## src/rtl/lin_pid_filter_if.sv

```systemverilog
// Bus bundle for the LIN PID filter: PID input, table config port and result outputs.
interface lin_pid_filter_if #(
    parameter int IDX_W = 3
);
    logic             en;
    logic             pid_valid;
    logic [9:0]       new_rx_data;
    logic             diag_pending;
    logic             cfg_we;
    logic [IDX_W-1:0] cfg_addr;
    logic [9:0]       cfg_wdata;
    logic             cfg_ready;
    logic             busy;
    logic             res_valid;
    logic             pid_known;
    logic             pid_unknown;
    logic             parity_err;
    logic [1:0]       frame_type;
    logic             publish;
    logic [IDX_W-1:0] match_idx;
    logic             overrun;

    modport master (
        output en, pid_valid, new_rx_data, diag_pending, cfg_we, cfg_addr, cfg_wdata,
        input  cfg_ready, busy, res_valid, pid_known, pid_unknown, parity_err,
               frame_type, publish, match_idx, overrun
    );

    modport slave (
        input  en, pid_valid, new_rx_data, diag_pending, cfg_we, cfg_addr, cfg_wdata,
        output cfg_ready, busy, res_valid, pid_known, pid_unknown, parity_err,
               frame_type, publish, match_idx, overrun
    );
endinterface

```

## src/rtl/lin_pid_filter.sv

```systemverilog
// LIN slave PID filter: framing/parity check, diagnostic short-cut and a
// sequential search of a programmable frame-ID table, one entry per cycle.
module lin_pid_filter #(
    parameter int NUM_ENTRIES = 8,
    parameter int IDX_W       = 3,
    parameter int DIAG_EN     = 1
) (
    input  logic             clk,
    input  logic             reset,
    lin_pid_filter_if.slave  bus
);
    typedef enum logic [1:0] {S_IDLE, S_CHECK, S_SEARCH, S_RESULT} state_t;

    state_t r_state, w_next;

    logic [NUM_ENTRIES-1:0]      r_tbl_vld;
    logic [NUM_ENTRIES-1:0]      r_tbl_pub;
    logic [NUM_ENTRIES-1:0][1:0] r_tbl_ft;
    logic [NUM_ENTRIES-1:0][5:0] r_tbl_id;

    logic [9:0]       r_rx;
    logic [IDX_W-1:0] r_idx;
    logic             r_res_valid, r_known, r_unknown, r_perr, r_pub, r_overrun;
    logic [1:0]       r_ft;
    logic [IDX_W-1:0] r_match_idx;

    logic             w_addr_ok, w_wr, w_take;
    logic [5:0]       w_id;
    logic             w_p0, w_p1, w_perr, w_diag_id, w_hit, w_last;
    logic             w_ld, w_known, w_unknown, w_perr_o, w_pub;
    logic [1:0]       w_ft;
    logic [IDX_W-1:0] w_idx;

    // When the table fills the whole address space every address is legal.
    generate
        if (NUM_ENTRIES == (1 << IDX_W)) begin : g_full
            assign w_addr_ok = 1'b1;
        end else begin : g_part
            assign w_addr_ok = ({1'b0, bus.cfg_addr} < (IDX_W+1)'(NUM_ENTRIES));
        end
    endgenerate

    assign w_wr   = bus.cfg_we && (r_state == S_IDLE) && w_addr_ok;
    assign w_take = bus.pid_valid && bus.en && (r_state == S_IDLE);

    assign w_id      = r_rx[6:1];
    assign w_p0      = w_id[0] ^ w_id[1] ^ w_id[2] ^ w_id[4];
    assign w_p1      = ~(w_id[1] ^ w_id[3] ^ w_id[4] ^ w_id[5]);
    assign w_perr    = r_rx[0] | ~r_rx[9] | (r_rx[7] != w_p0) | (r_rx[8] != w_p1);
    assign w_diag_id = (DIAG_EN != 0) && ((w_id == 6'h3C) || (w_id == 6'h3D));
    assign w_hit     = r_tbl_vld[r_idx] && (r_tbl_id[r_idx] == w_id);
    assign w_last    = (r_idx == IDX_W'(NUM_ENTRIES - 1));

    always_ff @(posedge clk) begin
        if (reset) r_state <= S_IDLE;
        else       r_state <= w_next;
    end

    always_comb begin
        w_next    = r_state;
        w_ld      = 1'b0;
        w_known   = 1'b0;
        w_unknown = 1'b0;
        w_perr_o  = 1'b0;
        w_ft      = 2'b00;
        w_pub     = 1'b0;
        w_idx     = '0;
        case (r_state)
            S_IDLE: if (w_take) w_next = S_CHECK;
            S_CHECK: begin
                if (w_perr) begin
                    w_next    = S_RESULT;
                    w_ld      = 1'b1;
                    w_unknown = 1'b1;
                    w_perr_o  = 1'b1;
                end else if (w_diag_id) begin
                    // 0x3D direction depends on whether a diag response is queued
                    w_next  = S_RESULT;
                    w_ld    = 1'b1;
                    w_known = 1'b1;
                    w_ft    = 2'b11;
                    w_pub   = w_id[0] & bus.diag_pending;
                end else begin
                    w_next = S_SEARCH;
                end
            end
            S_SEARCH: begin
                if (w_hit) begin
                    w_next  = S_RESULT;
                    w_ld    = 1'b1;
                    w_known = 1'b1;
                    w_ft    = r_tbl_ft[r_idx];
                    w_pub   = r_tbl_pub[r_idx];
                    w_idx   = r_idx;
                end else if (w_last) begin
                    w_next    = S_RESULT;
                    w_ld      = 1'b1;
                    w_unknown = 1'b1;
                end
            end
            S_RESULT: w_next = S_IDLE;
            default:  w_next = S_IDLE;
        endcase
    end

    always_ff @(posedge clk) begin
        if (reset) begin
            r_tbl_vld <= '0;
        end else if (w_wr) begin
            r_tbl_vld[bus.cfg_addr] <= bus.cfg_wdata[9];
            r_tbl_pub[bus.cfg_addr] <= bus.cfg_wdata[8];
            r_tbl_ft[bus.cfg_addr]  <= bus.cfg_wdata[7:6];
            r_tbl_id[bus.cfg_addr]  <= bus.cfg_wdata[5:0];
        end
    end

    always_ff @(posedge clk) begin
        if (reset) begin
            r_rx  <= '0;
            r_idx <= '0;
        end else begin
            if (w_take) r_rx <= bus.new_rx_data;
            if (r_state == S_CHECK)       r_idx <= '0;
            else if (r_state == S_SEARCH) r_idx <= r_idx + IDX_W'(1);
        end
    end

    always_ff @(posedge clk) begin
        if (reset) begin
            r_res_valid <= 1'b0;
            r_known     <= 1'b0;
            r_unknown   <= 1'b0;
            r_perr      <= 1'b0;
            r_ft        <= 2'b00;
            r_pub       <= 1'b0;
            r_match_idx <= '0;
            r_overrun   <= 1'b0;
        end else begin
            r_res_valid <= w_ld;
            if (w_ld) begin
                r_known     <= w_known;
                r_unknown   <= w_unknown;
                r_perr      <= w_perr_o;
                r_ft        <= w_ft;
                r_pub       <= w_pub;
                r_match_idx <= w_idx;
            end
            if (bus.pid_valid && bus.en && (r_state != S_IDLE)) r_overrun <= 1'b1;
        end
    end

    assign bus.cfg_ready   = (r_state == S_IDLE);
    assign bus.busy        = (r_state != S_IDLE);
    assign bus.res_valid   = r_res_valid;
    assign bus.pid_known   = r_known;
    assign bus.pid_unknown = r_unknown;
    assign bus.parity_err  = r_perr;
    assign bus.frame_type  = r_ft;
    assign bus.publish     = r_pub;
    assign bus.match_idx   = r_match_idx;
    assign bus.overrun     = r_overrun;
endmodule
```

## src/flat_wrapper.sv

```systemverilog
// flat-port wrapper written by rule: the top's interface ports become plain ports
module lin_pid_filter_flat 
#(
    parameter int NUM_ENTRIES = 8,
    parameter int IDX_W       = 3,
    parameter int DIAG_EN     = 1
)
  (clk, reset, bus_en, bus_pid_valid, bus_new_rx_data, bus_diag_pending, bus_cfg_we, bus_cfg_addr, bus_cfg_wdata, bus_cfg_ready, bus_busy, bus_res_valid, bus_pid_known, bus_pid_unknown, bus_parity_err, bus_frame_type, bus_publish, bus_match_idx, bus_overrun);
  lin_pid_filter_if #(.IDX_W(IDX_W)) bus_i ();
  input  logic clk;
  input  logic reset;
  input wire logic [$bits(bus_i.en)-1:0] bus_en;
  input wire logic [$bits(bus_i.pid_valid)-1:0] bus_pid_valid;
  input wire logic [$bits(bus_i.new_rx_data)-1:0] bus_new_rx_data;
  input wire logic [$bits(bus_i.diag_pending)-1:0] bus_diag_pending;
  input wire logic [$bits(bus_i.cfg_we)-1:0] bus_cfg_we;
  input wire logic [$bits(bus_i.cfg_addr)-1:0] bus_cfg_addr;
  input wire logic [$bits(bus_i.cfg_wdata)-1:0] bus_cfg_wdata;
  output wire logic [$bits(bus_i.cfg_ready)-1:0] bus_cfg_ready;
  output wire logic [$bits(bus_i.busy)-1:0] bus_busy;
  output wire logic [$bits(bus_i.res_valid)-1:0] bus_res_valid;
  output wire logic [$bits(bus_i.pid_known)-1:0] bus_pid_known;
  output wire logic [$bits(bus_i.pid_unknown)-1:0] bus_pid_unknown;
  output wire logic [$bits(bus_i.parity_err)-1:0] bus_parity_err;
  output wire logic [$bits(bus_i.frame_type)-1:0] bus_frame_type;
  output wire logic [$bits(bus_i.publish)-1:0] bus_publish;
  output wire logic [$bits(bus_i.match_idx)-1:0] bus_match_idx;
  output wire logic [$bits(bus_i.overrun)-1:0] bus_overrun;
  assign bus_i.en = bus_en;
  assign bus_i.pid_valid = bus_pid_valid;
  assign bus_i.new_rx_data = bus_new_rx_data;
  assign bus_i.diag_pending = bus_diag_pending;
  assign bus_i.cfg_we = bus_cfg_we;
  assign bus_i.cfg_addr = bus_cfg_addr;
  assign bus_i.cfg_wdata = bus_cfg_wdata;
  assign bus_cfg_ready = bus_i.cfg_ready;
  assign bus_busy = bus_i.busy;
  assign bus_res_valid = bus_i.res_valid;
  assign bus_pid_known = bus_i.pid_known;
  assign bus_pid_unknown = bus_i.pid_unknown;
  assign bus_parity_err = bus_i.parity_err;
  assign bus_frame_type = bus_i.frame_type;
  assign bus_publish = bus_i.publish;
  assign bus_match_idx = bus_i.match_idx;
  assign bus_overrun = bus_i.overrun;
  lin_pid_filter #(.NUM_ENTRIES(NUM_ENTRIES), .IDX_W(IDX_W), .DIAG_EN(DIAG_EN)) u_core (.clk(clk), .reset(reset), .bus(bus_i));
endmodule
```

## config.mk

```make
export PLATFORM = ihp-sg13g2
export DESIGN_NAME = lin_pid_filter_flat
export DESIGN_NICKNAME = d
export VERILOG_FILES = /design/src/rtl/lin_pid_filter_if.sv /design/src/rtl/lin_pid_filter.sv /design/src/flat_wrapper.sv
export SDC_FILE = /design/constraint.sdc
export NUM_CORES = 1
export LEC_CHECK = 0
export ABC_AREA = 1
export BUFFER_PORTS_ARGS = -buffer_cell sg13g2_buf_1
export CORE_ASPECT_RATIO = 0.6
export CORE_UTILIZATION = 50
export CTS_CLUSTER_SIZE = 7
export DETAILED_ROUTE_END_ITERATION = 8
export PLACE_DENSITY_LB_ADDON = 0.12
export SKIP_LAST_GASP = 1
export SLEW_MARGIN = 25
export SYNTH_ARGS = -nofsm -noshare
export SYNTH_HDL_FRONTEND = slang
export SYNTH_SLANG_ARGS = --single-unit
```

## constraint.sdc

```tcl
create_clock -name clk -period 1.5 [get_ports clk]
set_input_delay 0.3 -clock clk [delete_from_list [all_inputs] [get_ports clk]]
set_output_delay 0.3 -clock clk [all_outputs]
set_load 0.01 [all_outputs]
```

# [Word-level counts from Yosys, hierarchy flattened]
# Index checks and enable logic that the tools add are counted.
[op_classes] n_reduce_logical=12 mux=46 n_eq_ne=11 magnitude_cmp=3 addsub=1 n_bitwise=13
[op_table] cell="$bwmux 48" count=1
[op_table] cell="$bmux 6 s3" count=1
[op_table] cell="$demux 6 s3" count=1
[op_table] cell="$mux 2" count=9
[op_table] cell="$bwmux 16" count=1
[op_table] cell="$bwmux 8" count=2
[op_table] cell="$mux 1" count=16
[op_table] cell="$eq 6x6->1 const B" count=2
[op_table] cell="$mux 6" count=2
[op_table] cell="$lt 3x4->1 const B" count=2
[op_table] cell="$pmux 1 s2" count=4
[op_table] cell="$pmux 2 s4" count=1
[op_table] cell="$bmux 1 s3" count=2
[op_table] cell="$bmux 2 s3" count=1
[op_table] cell="$demux 2 s3" count=1
[op_table] cell="$eq 6x6->1" count=1
[op_table] cell="$logic_and 1x1->1" count=6
[op_table] cell="$mux 3" count=2
[op_table] cell="$xor 1x1->1" count=6
[op_table] cell="$eq 2x2->1 const B" count=2
[op_table] cell="$pmux 2 s2" count=1
[op_table] cell="$reduce_and 2->1" count=2
[op_table] cell="$add 3x1->3 const B" count=1
[op_table] cell="$demux 1 s3" count=1
[op_table] cell="other kinds (13)" count=18
[totals] input_bits=29 out_inout_bits=13 wordCells=115 register_bits=106

# [Longest topological paths before layout]
[depth] depth_word=8 depth_mapped=18 ltp_nobuf=15

# [Worst setup path before layout]
# Ideal clock, no wire load.
[synth_timing] path_kind="reg2reg" from="reg u_core.r_idx[1]" to="reg u_core.r_ft[0], in the netlist u_core.bus.frame_type[0]" setup_slack_ns=0.195 setup_time_ns=0.125 path_buffers=3 stages_incl_launch_ff=15 required_time_ns=1.375 arrival_ns=1.180 period_less_slack_ns=1.305 cell_sequence="dfrbpq_1 > buf_16 > inv_8 > nor2_2 > buf_8 > a21oi_1 > nand3_1 > nand3_1 > nand2_2 > nor2b_2 > nand3_1 > buf_4 > nand2_2 > nand2_2 > a21oi_2"
[synth_via] elab_chain_len=6 elab_cells_between_ends=14 classes_between="2 x eq/ne; 11 x mux; 1 x reduce/logical"
[synth_rtl] item="start: declaration" line="lin_pid_filter.sv:22" rtl="logic [IDX_W-1:0] r_idx;"
[synth_rtl] item="start signal: assignment" line="lin_pid_filter.sv:124" rtl="else if (r_state == S_SEARCH) r_idx <= r_idx + IDX_W'(1);"
[synth_rtl] item="$bmux 6 s3" line="lin_pid_filter.sv:51" rtl="assign w_hit = r_tbl_vld[r_idx] && (r_tbl_id[r_idx] == w_id);"
[synth_rtl] item="$mux 6 (implied by the code)" line="lin_pid_filter.sv:51"
[synth_rtl] item="$eq 6x6->1" line="lin_pid_filter.sv:51"
[synth_rtl] item="$logic_and 1x1->1" line="lin_pid_filter.sv:51"
[synth_rtl] item="$mux 2 or $mux 1 (tied branches)" line="lin_pid_filter.sv:88" rtl="if (w_hit) begin"
[synth_rtl] item="$pmux 2 s2 or $pmux 1 s2 (tied branches)" line="lin_pid_filter.sv:68" rtl="case (r_state)"
[synth_rtl] item="end signal: assignment" line="lin_pid_filter.sv:144" rtl="r_ft <= w_ft;"
[synth_rtl] item="end: declaration" line="lin_pid_filter.sv:24" rtl="logic [1:0] r_ft;"
# Parallel ways exist; a longest one is shown, timed or not. The select of a mux whose other input is x is not followed.
# A chain may end at the register's enable or synchronous reset.

# [Final worst setup path]
[layout_timing] from="reg u_core.r_idx[0]" to="reg u_core.r_ft[0], in the netlist u_core.bus.frame_type[0]"
# Same word-level chain as after synthesis.

==> summary.txt <==
Die
  – Tap Cells: 0
  – Starting Density: 51.5%
  – Ports: 42
  – Die area: 31100 um2
  – Die width: 216 um
  – Cell row count: 28
  – Core area: 19200 um2
  – Die Y: 144 um

Yosys
  – Sequential area share after synthesis: 52.6%
  – Top post-synthesis cells by count: nand2_1, dfrbpq_1, o21ai_1, nand3_1, inv_1
  – Number of unique standard cell types used by synthesis: 30
  – Syn avg cell area: 15.7 um2
  – Synth area leader: dfrbpq_1
  – Synth Cell Area: 9870 um2
  – Syn Inst Count: 629
  – Yosys warns: 1
  – Top cell type's share of synthesized area: 52.6%
  – Top post-synthesis cells by area: dfrbpq_1, nand2_1, o21ai_1
  – Most used DFF post-synth: dfrbpq_1
  – FF+latch count, synth: 106
  – Most frequent cell after synthesis: nand2_1

Clock network
  – Clock root buffer: buf_8
  – Clock buffer depth: 2
  – Clock tree sinks: 106
  – Clock transition at path regs: 30 ps
  – Post-CTS Hold Buffers: 0
  – CTS Buf Count: 17
  – Worst-Skew Late Latency: 300 ps
  – CTS tree: done
  – H-tree depth: 4

Worst setup path
  – Reg-to-Reg End: u_core.bus.frame_type[0]
  – CP max-delay cell: dfrbpq_2
  – Buffer and inverter count on the worst path: 4
  – R2R depth: 15
  – Cell chain of the critical path: buf_8, inv_16, buf_16, nand2b_1, nand2_2, nand3_1, nand2_1, nand2_2, nand2_2, nor2b_2, nand3_1, buf_4, nand2_2, nand2_2, a21oi_2
  – Crit-path max FO: 7
  – Delay-heaviest family, CP: simple AND/OR/NAND/NOR gates
  – Setup CP Type: reg -> reg
  – R2R Setup Slk: 6 ps
  – Critical path's largest stage delay: 210 ps
  – Critical Path End Type: flip-flop
  – Most common cell on crit path: nand2_2
  – CP Launch Type: flip-flop
  – Arr. time, crit path: 1670 ps
  – WP data required: 1670 ps
  – FF-to-FF Start: u_core.r_idx[0]

Detailed routing
  – Drt pass-1 iters: 4
  – Via count: 4642
  – Wirelength per Cell: 23.5 um
  – Wire length on Metal4: 602 um
  – Top Metal Used: Metal4
  – Post-route ant nets: 0
  – Total Routed Length: 19.9 mm
  – WL Metal2: 9.75 mm
  – Metal3 Wirelength: 9.58 mm
  – Initial drt markers: 347
  – Vias per inst: 5.47
  – Drt drc: 0

Layout
  – Ratio of cells with drive above 1 in the final layout: 11.6%
  – ANT cells: 0
  – Layout Nets: 873
  – Final Non-Filler Cells: 848
  – Post-layout instance area: 12100 um2
  – Area Overhead vs Synth: 22.9%

Min path
  – Hold EP: u_core.r_rx[5]
  – Hold Crit Class: in -> reg
  – Hold Path Stages: 3
  – Hold Path Origin: bus_new_rx_data[5]

Timing
  – RSZ-0062 raised after global routing: yes
  – Clock Skew: 6.73 ps
  – Slew Viols, Final: 0
  – Rel. slew slack: 91.2%
  – Crit path time final: 1490 ps
  – Tcrit/Tclk final: 99.6%
  – Fmax: 669 MHz
  – Worst Max-Slew Pin Slew: 221 ps
  – Max-fanout violation count: 1
  – Final setup violation count: 0
  – Hold Slack: 219 ps
  – Hold Fails Final Rpt: 0
  – Setup tns final: 0 ps

Global routing
  – Largest net degree at the start of global routing: 17
  – First-pass GRT wire length: 31.3 mm
  – Initial antenna violation count: 0
  – GRT Total Usage: 8.83%
  – Vias in the first global route: 4763
  – Global route overflow: 0

Flow run
  – Max-cap violations: 0

Place
  – Port bufs: 41
  – Placed wire-length estimate: 15.8 mm
  – Area post-placement: 11000 um2
  – GP Congestion: 0.474
  – Cells after DPL: 809

Power and ir drop
  – Peak VDD IR: 10800 uV
  – Pleak: 0.507 uW
  – Final Power: 8710 uW
  – Pwr/cell area: 718 nW/um2

Outcome
  – Run status: finished, violations left
  – Failing checks: max-fanout violations
[how the worst max path moves through the flow]
stage	start	end	cells after the start
6_report	u_core.r_idx[0]	u_core.bus.frame_type[0]	15
2_1_floorplan	u_core.r_idx[1]	u_core.bus.frame_type[0]	14
4_1_cts	u_core.r_idx[0]	u_core.bus.frame_type[0]	15
5_1_grt	u_core.r_idx[0]	u_core.bus.frame_type[0]	16
3_5_place_dp	u_core.r_rx[5]	u_core.bus.parity_err	10
3_3_place_gp	u_core.r_rx[5]	u_core.bus.match_idx[1]	10
[power by group]
| part | switching [uW] | internal (uW) |
|---|---|---|
| registers | 255 | 4740 |
| clock network | 821 | 1610 |
| logic | 706 | 576 |
[kinds of logic after synthesis]
kind of cell	share of synthesized area, %
other cells	0.0735
xor+xnor	1.18
flops	52.6
compound gates	13.4
simple gates	24.0
buf+inv	8.42
mux	0.368
[placed cells by master (no fill, tap or decap), drive strengths merged]
master  instances
nand2         153
xnor2           8
a21o            3
o21ai          92
a21oi          42
dfrbpq        106
nor2b          14
tiehi         106
inv            52
nand2b         28
mux2            2
nor3           16
a221oi          3
buf           144
a22oi           1
nor2           25
nand3          53
[repair_timing]
action | CTS | global route
pin swaps | 5 | 19
setup buffers | 5 | 13
hold endpoints to repair | 0 | 0
gates resized for setup | 8 | 30
endpoints found under the setup margin | 10 | 56
[state kept, by name, summed over array words and instances (netlist names)]
name                    cells
u_core.bus.pid_known        1
u_core.r_state              2
u_core.bus.frame_type       2
u_core.bus.match_idx        3
u_core.r_tbl_vld            8
u_core.bus.publish          1
u_core.bus.pid_unknown      1
u_core.bus.parity_err       1
u_core.r_tbl_id            48
u_core.r_tbl_pub            8
u_core.r_tbl_ft            16
u_core.bus.overrun          1
u_core.r_idx                3
u_core.bus.res_valid        1
u_core.r_rx                10
[metal layers]
metal | vias to the layer above | global-route usage (%)
Metal3 | 85 | 15.2
Metal4 | 0 | 0
Metal2 | 2084 | 20.9
Metal1 | 2473 | -
Metal5 | - | 0
[through the flow]
stage	util, %	worst slack (ps)
CTS	62.0	9.97
finish	63.3	6.20
global placement	57.5	-83.6
floorplan	-	195
global route	63.3	-116
detailed placement	57.5	-103
[worst min-delay path, stage by stage]
cell	delay, ps
buf_1	50
o21ai_1	90
a21oi_1	40
[layout make-up]
class	count	area, um2
inverters	46	303
tie cells	106	769
clock inverters	6	32.7
repair buffers	127	1150
flip-flops and latches	106	5200
fillers	1001	7020
multi-input cells	440	3930
clock buffers	17	749
Note: power is estimated with default switching activity, not from simulation.
